===== src/rtl/pc_pkg.sv =====
// Shared types and constants for the fetch-stage program-counter generator.
package pc_pkg;

    typedef enum logic [1:0] {
        ST_BOOT = 2'd0,
        ST_RUN  = 2'd1,
        ST_HOLD = 2'd2
    } pc_state_e;

    localparam int unsigned PC_STEP32 = 4;
    localparam int unsigned PC_STEP16 = 2;

    localparam logic [31:0] PC_RESET_ADDR = 32'h0000_0000;

endpackage


===== src/rtl/pc_gen_if.sv =====
// Fetch request handshake between pc_gen (master) and instruction memory (slave).
// With PC_RVC_EN defined the slave also reports whether the fetched instruction is 16-bit.
interface pc_gen_if #(
    parameter int unsigned XLEN = 32
) ();

    logic [XLEN-1:0] pc_o;
    logic            fetch_valid_o;
    logic            fetch_ready_i;
`ifdef PC_RVC_EN
    logic            insn_len16_i;

    modport master (output pc_o, output fetch_valid_o, input fetch_ready_i, input insn_len16_i);
    modport slave  (input pc_o, input fetch_valid_o, output fetch_ready_i, output insn_len16_i);
`else
    modport master (output pc_o, output fetch_valid_o, input fetch_ready_i);
    modport slave  (input pc_o, input fetch_valid_o, output fetch_ready_i);
`endif

endinterface


===== src/rtl/pc_align_chk.sv =====
// Redirect-target alignment check: 2-byte with PC_RVC_EN defined, 4-byte otherwise.
module pc_align_chk #(
    parameter int unsigned XLEN = 32
) (
    input  logic [XLEN-1:0] target,
    output logic            misaligned
);

`ifdef PC_RVC_EN
    localparam logic [XLEN-1:0] ALIGN_MASK = XLEN'(1);
`else
    localparam logic [XLEN-1:0] ALIGN_MASK = XLEN'(3);
`endif

    assign misaligned = |(target & ALIGN_MASK);

endmodule


===== src/rtl/pc_gen.sv =====
// Fetch-stage program counter: trap > jump > hold > advance, all outputs registered.
// Optional compressed-instruction support via PC_RVC_EN (2-byte step and alignment).
module pc_gen
    import pc_pkg::*;
#(
    parameter int unsigned     XLEN       = 32,
    parameter logic [XLEN-1:0] RESET_ADDR = XLEN'(PC_RESET_ADDR),
    parameter int unsigned     HOLD_W     = 2
) (
    input  logic              clk,
    input  logic              rstn,
    input  logic [HOLD_W-1:0] hold_flag_i,
    input  logic              jump_flag_i,
    input  logic [XLEN-1:0]   jump_addr_i,
    input  logic              trap_flag_i,
    input  logic [XLEN-1:0]   trap_addr_i,
    pc_gen_if.master          fetch,
    output logic              redirect_o,
    output logic              misalign_o,
    output logic [XLEN-1:0]   misalign_addr_o
);

`ifdef PC_RVC_EN
    localparam logic [XLEN-1:0] LOW_MASK = XLEN'(1);
`else
    localparam logic [XLEN-1:0] LOW_MASK = XLEN'(3);
`endif
    // Keep the PC aligned from reset on, so pc_o low bits never carry garbage.
    localparam logic [XLEN-1:0] RESET_PC = RESET_ADDR & ~LOW_MASK;

    pc_state_e       state_q, state_d;
    logic [XLEN-1:0] pc_q, pc_d;
    logic            valid_q, valid_d;
    logic            redirect_d;
    logic            misalign_d;
    logic [XLEN-1:0] misalign_addr_d;

    logic            hold;
    logic            redir_req;
    logic [XLEN-1:0] target;
    logic            target_misaligned;
    logic [XLEN-1:0] step;

    assign hold      = |hold_flag_i;
    assign redir_req = trap_flag_i | jump_flag_i;
    assign target    = trap_flag_i ? trap_addr_i : jump_addr_i;

`ifdef PC_RVC_EN
    assign step = fetch.insn_len16_i ? XLEN'(PC_STEP16) : XLEN'(PC_STEP32);
`else
    assign step = XLEN'(PC_STEP32);
`endif

    pc_align_chk #(.XLEN(XLEN)) u_align_chk (
        .target     (target),
        .misaligned (target_misaligned)
    );

    // State register and registered outputs.
    always_ff @(posedge clk or negedge rstn) begin
        if (!rstn) begin
            state_q         <= ST_BOOT;
            pc_q            <= RESET_PC;
            valid_q         <= 1'b0;
            redirect_o      <= 1'b0;
            misalign_o      <= 1'b0;
            misalign_addr_o <= '0;
        end else begin
            state_q         <= state_d;
            pc_q            <= pc_d;
            valid_q         <= valid_d;
            redirect_o      <= redirect_d;
            misalign_o      <= misalign_d;
            misalign_addr_o <= misalign_addr_d;
        end
    end

    // Next state / next PC; a rejected (misaligned) redirect still consumes the cycle.
    always_comb begin
        state_d         = state_q;
        pc_d            = pc_q;
        redirect_d      = 1'b0;
        misalign_d      = 1'b0;
        misalign_addr_d = misalign_addr_o;

        if (redir_req) begin
            state_d = hold ? ST_HOLD : ST_RUN;
            if (target_misaligned) begin
                misalign_d      = 1'b1;
                misalign_addr_d = target;
            end else begin
                pc_d       = target;
                redirect_d = 1'b1;
            end
        end else if (hold) begin
            state_d = ST_HOLD;
        end else begin
            unique case (state_q)
                ST_BOOT, ST_HOLD: state_d = ST_RUN;
                ST_RUN: begin
                    if (valid_q && fetch.fetch_ready_i) begin
                        pc_d = pc_q + step;
                    end
                end
                default: state_d = ST_BOOT;
            endcase
        end

        valid_d = (state_d == ST_RUN);
    end

    assign fetch.pc_o          = pc_q;
    assign fetch.fetch_valid_o = valid_q;

endmodule


===== src/flat_wrapper.sv =====
// flat-port wrapper written by rule: the top's interface ports become plain ports
module pc_gen_flat import pc_pkg::*;
#(
    parameter int unsigned     XLEN       = 32,
    parameter logic [XLEN-1:0] RESET_ADDR = XLEN'(PC_RESET_ADDR),
    parameter int unsigned     HOLD_W     = 2
)
  (clk, rstn, hold_flag_i, jump_flag_i, jump_addr_i, trap_flag_i, trap_addr_i, redirect_o, misalign_o, misalign_addr_o, fetch_pc_o, fetch_fetch_valid_o, fetch_fetch_ready_i);
  pc_gen_if #(.XLEN(XLEN)) fetch_i ();
  input  logic clk;
  input  logic rstn;
  input  logic [HOLD_W-1:0] hold_flag_i;
  input  logic jump_flag_i;
  input  logic [XLEN-1:0] jump_addr_i;
  input  logic trap_flag_i;
  input  logic [XLEN-1:0] trap_addr_i;
  output logic redirect_o;
  output logic misalign_o;
  output logic [XLEN-1:0] misalign_addr_o;
  output wire logic [$bits(fetch_i.pc_o)-1:0] fetch_pc_o;
  output wire logic [$bits(fetch_i.fetch_valid_o)-1:0] fetch_fetch_valid_o;
  input wire logic [$bits(fetch_i.fetch_ready_i)-1:0] fetch_fetch_ready_i;
  assign fetch_pc_o = fetch_i.pc_o;
  assign fetch_fetch_valid_o = fetch_i.fetch_valid_o;
  assign fetch_i.fetch_ready_i = fetch_fetch_ready_i;
  pc_gen #(.XLEN(XLEN), .RESET_ADDR(RESET_ADDR), .HOLD_W(HOLD_W)) u_core (.clk(clk), .rstn(rstn), .hold_flag_i(hold_flag_i), .jump_flag_i(jump_flag_i), .jump_addr_i(jump_addr_i), .trap_flag_i(trap_flag_i), .trap_addr_i(trap_addr_i), .fetch(fetch_i), .redirect_o(redirect_o), .misalign_o(misalign_o), .misalign_addr_o(misalign_addr_o));
endmodule

===== config.mk =====
export PLATFORM = asap7
export DESIGN_NAME = pc_gen_flat
export DESIGN_NICKNAME = d
export VERILOG_FILES = /design/src/rtl/pc_pkg.sv /design/src/rtl/pc_gen_if.sv /design/src/rtl/pc_align_chk.sv /design/src/rtl/pc_gen.sv /design/src/flat_wrapper.sv
export SDC_FILE = /design/constraint.sdc
export NUM_CORES = 1
export LEC_CHECK = 0
export ABC_CLOCK_PERIOD_IN_PS = 190
export BUFFER_PORTS_ARGS = -buffer_cell BUFx2_ASAP7_75t_R
export CORE_MARGIN = 1.5
export CORE_UTILIZATION = 40
export CORNER = BC
export CTS_BUF_LIST = BUFx4_ASAP7_75t_R BUFx8_ASAP7_75t_R BUFx16f_ASAP7_75t_R
export CTS_CLUSTER_SIZE = 14
export DETAILED_ROUTE_END_ITERATION = 8
export PLACE_DENSITY = 0.7
export SLEW_MARGIN = 15
export SYNTH_ARGS = -nofsm -noshare
export SYNTH_HDL_FRONTEND = slang
export SYNTH_SLANG_ARGS = --single-unit

===== constraint.sdc =====
# times in ps, capacitances in fF
create_clock -name clk -period 190 [get_ports clk]
set_input_delay 9.5 -clock clk [delete_from_list [all_inputs] [get_ports clk]]
set_output_delay 9.5 -clock clk [all_outputs]
set_load 2 [all_outputs]

==> reports/metrics.yaml, run 1 <==
cts_tree: "done"
crit_path_end_kind: "flip-flop"
wl_m3_um: 980
max_stage_delay_ps: 45
grt_max_degree: 47
cts_root_buffer: "BUFx4"
final_common_cell: "BUFx2"
die_h_um: 15.6
slew-limit-headroom_pct: 60.8
synth_area_leader_cell: "DFFASRHQNx1"
numPortBuffers: 137
finalSetupViolations: 18
m4_length_um: 255
fin_crit_sh_pct: 108
grt_pass1_wl_mm: 2.96
pre_cts_slack_ps: -9.08
ys_warn_count: 1
grt_pass1_vias: 5812
cts_buffers: 9
clock_latency_ps: 48
pwr-share-clk_pct: 21.4
gp_congestion: 0.582
fmax_ghz: 4.89
fp.dieW_um: 15.6
grt_overflow: 0
status: "finished with violations"
ys_types: 34
arrival_ps: 248
coreArea_um2: 156
crit_required_ps: 234
initial_core_util_pct: 40.6
viasPerCell: 6.61
ir_drop_v: 0.00623
tightest_slew_ps: 125
netlist_area_um2: 63.1
n_antenna_cell: 0
worstPathMaxFanout: 6
first_pass_iters: 4
final_cell_mix: "BUFx2 (217), INVx1 (72), DFFASRHQNx1 (68), TIEHIx1 (68)"
power_switching_share_pct: 34.9
p_seq_share_pct: 34.0
maxCapViolations: 0
vias: 6046
hpwlAfterDp_mm: 1.46
powerDensity_mw_per_mm2: 20800
wl_per_cell_um: 2.15
h-tree-depth: 3
finalMaxSlewViolations: 0
grt_use_total_pct: 9.54
cts.clk_slew.worst_paths_ps: 17
ys_seq_area_share_pct: 40.8
critPathKind: "reg2reg"
wl_m2_um: 655
syn_to_final_growth_pct: 45.3
hold_violations: 0
p_int_mw: 1.24
layout_setup_ws_ps: -14.4
synth.avg_cell_area_um2: 0.131
clock-sinks: 68
multiInputGateArea_um2: 31.4
wl_mm: 1.97
period_minus_slack_ps: 204
layout-drive-gt1-share_pct: 48.4
synthTopCellsByArea: "DFFASRHQNx1 (41%), AO21x1 (8.3%), OA21x2 (5.7%)"
num-fill-cells: 815
cellLeakagePower_nw: 49.4
io_pins: 138
fin_worst_skew_ps: 3.25
ant_nets: 0
netlist_instances: 481
stdcell_count: 915
combPwrFrac_pct: 44.5
rsz0062_at_grt: "yes"
p_sw_mw: 0.665
dieArea_um2: 242
yosysTopAreaCellShare_pct: 40.8
regArea_um2: 25.8
fin_nets: 889
failed_checks: "setup timing"
critPathSlowestCell: "DFFASRHQNx1"
clockBufferDepth: 2
start_kind: "flip-flop"
synth_seq_cells: 68
drc: 0
dp.cells: 807
dr.first_iter.drc_count: 103
rows: 46
final_util_pct: 58.9
min_path_type: "in2reg"
cp_cell_sequence: "OR4x2 -> OR3x1 -> BUFx6f -> BUFx6f -> OR3x1 -> AO221x1 -> OA21x2"
Yosys cell counts:
cell type     n
AND2x2       23
AND3x1       11
AND4x1        3
AO21x1       60
AO221x1       3
AO22x1        1
AO31x2        1
AO32x1        1
AOI211x1      2
AOI21x1      16
AOI22x1      20
BUFx2        31
BUFx3         5
BUFx6f        1
DFFASRHQNx1  68
INVx1        72
INVx3         1
NAND2x1       9
NAND3x1       1
NOR2x1       12
NOR3x1        5
OA211x2       6
OA21x2       35
OA222x2       1
OA22x2        3
OA33x2        2
OAI21x1      14
OAI22x1       4
OR2x2         8
OR3x1        38
OR4x1        17
OR4x2         1
OR5x1         5
TIEHIx1       1
routing by layer:
metal	vias up	global-route usage, %	share of wire [%]
M1	2275	-	-
M2	3237	19.5	33
M3	455	19.8	50
M4	77	4.49	13
M5	2	2.60	3.6
M6	0	0	0.15
M7	-	0	0
metrics by stage:
step / TNS [ps] / area, µm² / power [mW] / hold WS (ps)
after floorplan: -206 / 66.1 / 1.14 / -7.40
after global placement: -43.2 / 82.6 / 1.44 / 14.5
after detailed placement: -64.1 / 82.6 / 1.45 / 14.5
after CTS: -73.5 / 90.3 / 1.90 / 0.147
after global routing: -170 / 91.7 / 1.97 / -0.0200
final: -131 / 91.7 / 1.91 / 2.55
path summary, 6_finish.rpt:
path,start,endpoint,slack (ps),depth (start not counted)
max,u_core.fetch.pc_o[6],u_core.fetch.pc_o[17],-14,7
min,trap_addr_i[2],u_core.misalign_addr_o[2],3,4
min in group asynchronous,rstn,u_core.state_q[1],7,5
min reg2reg,u_core.misalign_addr_o[22],u_core.misalign_addr_o[22],39,1
max in group asynchronous,rstn,u_core.misalign_addr_o[18],152,5
max reg2reg,u_core.fetch.pc_o[6],u_core.fetch.pc_o[17],-14,7
logic make-up (layout without fill, tap and decap cells):
group | count (synthesis) | in the layout | share of synthesized area (%)
AO/OA/AOI/OAI | 169 | 169 | 29.6
AND/OR/NAND/NOR | 133 | 133 | 19.9
other | 1 | 68 | 0.0693
buffers and inverters | 110 | 385 | 9.61
flip-flops | 68 | 68 | 40.8
worst max-delay path: cells and delay by family, from the launching register on:
kind	cells	cell delay, ps
compound gates	2	38
buf+inv	2	31
flops	1	45
simple gates	3	85
repair_timing:
item / CTS / global route
endpoints found under the hold margin: 119 / 3
setup buffers: 2 / 8
gates cloned: 0 / 2
hold buffers: 77 / 3
setup endpoints to repair: 15 / 30
pin swaps: 6 / 16
resized for setup: 4 / 11
cell type report:
cell class              instances  area share, %
multi-input cells             302           34.3
flip-flops and latches         68           28.1
tie cells                      68           3.24
clock buffers                  15           1.91
clock inverters                 1         0.0636
repair buffers                296           26.0
well taps                      92           2.93
inverters                      73           3.51
power by group through the flow:
stage	Clock (mW)	Sequential, mW	Combinational (mW)
after global placement	0	0.658	0.785
after CTS	0.409	0.649	0.838
after floorplan	0	0.682	0.455
after detailed placement	0	0.661	0.790
final	0.408	0.649	0.849
after global routing	0.428	0.653	0.887
sequential cells by signal, summed over array words and instances (netlist names):
register	count
u_core.fetch.fetch_valid_o	1
u_core.redirect_o	1
u_core.state_q	1
u_core.misalign_addr_o	32
u_core.fetch.pc_o	32
u_core.misalign_o	1
(Power assumes the default switching activity.)
==> run 2, diff against run 1 <==
BUFFER_PORTS_ARGS = -buffer_cell BUFx3_ASAP7_75t_R   (was -buffer_cell BUFx2_ASAP7_75t_R)
==> run 2 against run 1 <==
Net effect:
- routed wire length decreased by 1.1%
- clock-buffer cell count decreased by 2
- hold slack got worse by 0.82 ps
- die area unchanged
- critical path type unchanged
- register-to-register slack improved by 6 ps
- highest routed layer is now M5
- largest cell class unchanged
- flip-flop and latch count unchanged
- clock skew decreased by 0.31 ps
- the run still ends with setup timing unresolved
- maximum frequency increased by 2.8%
- first-iteration DRC count increased by 91%
- cell count decreased by 0.11%
==> reports/metrics.yaml, run 2 (synthesized netlist as in run 1, its figures left out) <==
ant_nets: 0  # unchanged
finalMaxSlewViolations: 0  # unchanged
cellLeakagePower_nw: 51.7  # +4.6%
top_layer_used: "M5"
crit_family: "simple AND/OR/NAND/NOR gates"
crit_buf_inv: 1  # -1
start_kind: "flip-flop"
maxCapViolations: 0  # unchanged
n_antenna_cell: 0  # unchanged
grt_max_degree: 49  # +4.3%
grt_pass1_vias: 5767  # -0.77%
m4_length_um: 257  # +0.78%
wl_mm: 1.94  # -1.1%
dr.first_iter.drc_count: 197  # +91%
fin_nets: 889  # unchanged
hold_violations: 0  # unchanged
numPortBuffers: 137  # unchanged
coreArea_um2: 156  # unchanged
slew-limit-headroom_pct: 46.8  # -14 points
io_pins: 138  # unchanged
ir_drop_v: 0.00478  # -23%
vias: 6071  # +0.41%
cts.clk_slew.worst_paths_ps: 16  # about the same
fp.dieW_um: 15.6  # unchanged
finalSetupViolations: 15  # -3
critPathSlowestCell: "DFFASRHQNx1"
critPathKind: "reg2reg"
clock-sinks: 68  # unchanged
clock_latency_ps: 47  # about the same
cts_root_buffer: "BUFx4"
tightest_slew_ps: 170  # +44.9 ps
grt_pass1_wl_mm: 2.96  # -0.17%
clockBufferDepth: 2  # unchanged
final_cell_mix: "BUFx3 (198), BUFx2 (83), INVx1 (72)"
crit_path_end_kind: "flip-flop"
grt_overflow: 0  # unchanged
powerDensity_mw_per_mm2: 20600  # -0.71%
report.power.total_mw: 1.92  # +0.94%
rsz0062_at_grt: "yes"
layout-drive-gt1-share_pct: 48.4  # +0.059 points
worstPathMaxFanout: 9  # +3
hpwlAfterDp_mm: 1.46  # about the same
gp_congestion: 0.583  # +0.14%
status: "finished with violations"
layout_setup_ws_ps: -8.85  # +5.60 ps
h-tree-depth: 3  # unchanged
first_pass_iters: 4  # unchanged
cts_tree: "done"
fmax_ghz: 5.03  # +2.8%
failed_checks: "setup timing"
dieArea_um2: 242  # unchanged
wl_m3_um: 967  # -1.3%
final_common_cell: "BUFx3"
cp_cell_sequence: "OR4x2 -> OR3x1 -> BUFx6f -> OR4x1 -> OA222x2 -> OA22x2"
fin_crit_sh_pct: 105  # -2.9 points
die_h_um: 15.6  # unchanged
wl_m2_um: 654  # -0.15%
period_minus_slack_ps: 199  # -5.60 ps
rows: 46  # unchanged
wl_per_cell_um: 2.13  # -1.0%
viasPerCell: 6.64  # +0.52%
arrival_ps: 242  # -6 ps
min_path_type: "in2reg"
max_stage_delay_ps: 44  # about the same
hold_ws_ps: 1.73  # -0.820 ps
syn_to_final_growth_pct: 47.7
fin_worst_skew_ps: 2.94  # -0.306 ps
drc: 0  # unchanged
cts_buffers: 9  # unchanged
initial_core_util_pct: 40.6  # unchanged
crit_required_ps: 233  # about the same
grt_use_total_pct: 9.52  # -0.024 points
==> run 2: cell types whose count changed in the layout (fill, tap and decap cells not counted) <==
cell / previous run / this run
BUFx6f: 18 / 15
INVx3: 1 / 2
BUFx4f: 1 / 0
BUFx3: 60 / 198
BUFx2: 217 / 83
NOR2x2: 0 / 1
BUFx8: 3 / 1
NOR2x1: 12 / 11
==> run 2: what timing repair did <==
action | in CTS | in global routing
hold buffers | 81 | 2
hold endpoints to repair | 99 | 2
gates cloned | 0 | 2
pin swaps | 11 | 10
setup buffers | 6 | 5
resized for setup | 5 | 6
setup endpoints to repair | 14 | 23
==> run 2: per-stage QoR <==
stage / worst slack (ps) / std cells / TNS (ps) / util, % / instance area, µm²
2_1_floorplan: -24.7 / 548 / -206 / - / 66.1
3_3_place_gp: -6.43 / 803 / -41.2 / 54.0 / 84.1
3_5_place_dp: -8.74 / 803 / -63.2 / 54.0 / 84.1
4_1_cts: -8.37 / 905 / -66.0 / 59.3 / 92.2
5_1_grt: -11.5 / 914 / -123 / 59.9 / 93.2
6_report: -8.85 / 914 / -78.5 / 59.9 / 93.2
==> run 2: report_power, final <==
| part | total [mW] | switching, mW | internal [mW] |
|---|---|---|---|
| Sequential | 0.649 | 0.0558 | 0.593 |
| Clock | 0.364 | 0.186 | 0.177 |
| Combinational | 0.910 | 0.430 | 0.480 |
| Total | 1.92 | 0.672 | 1.25 |
==> run 2: path summary, 6_finish.rpt <==
kind | from | end | slack (ps) | depth (start not counted)
setup / recovery | u_core.fetch.pc_o[6] | u_core.fetch.pc_o[31] | -9 | 6
hold / removal | trap_addr_i[14] | u_core.misalign_addr_o[14] | 2 | 5
setup reg to reg | u_core.fetch.pc_o[6] | u_core.fetch.pc_o[31] | -9 | 6
hold reg to reg | u_core.misalign_addr_o[19] | u_core.misalign_addr_o[19] | 39 | 1
max in group asynchronous | rstn | u_core.misalign_addr_o[21] | 113 | 5
min in group asynchronous | rstn | u_core.redirect_o | 2 | 5
==> run 2: per-layer routing <==
layer  global-route usage [%]  vias up
M1                          -     2274
M2                       19.6     3280
M3                       19.6      452
M4                       4.57       65
M5                       2.52        0
M6                          0        0
M7                          0        -
==> run 2: area by class of cell <==
cell class / count / area [µm²]
fill: 833 / 62.4
sequential: 68 / 25.8
tap: 92 / 2.68
clock buffer: 13 / 1.40
inverter: 73 / 3.22
tie: 68 / 2.97
multi-input combinational: 302 / 31.5
clock inverter: 2 / 0.131
timing repair buffer: 296 / 25.6
==> run 2: worst min-delay path, stage by stage <==
cell     delay (ps)
BUFx3             9
AND2x2           13
AOI21x1           6
AND3x1           18
AOI21x1           6
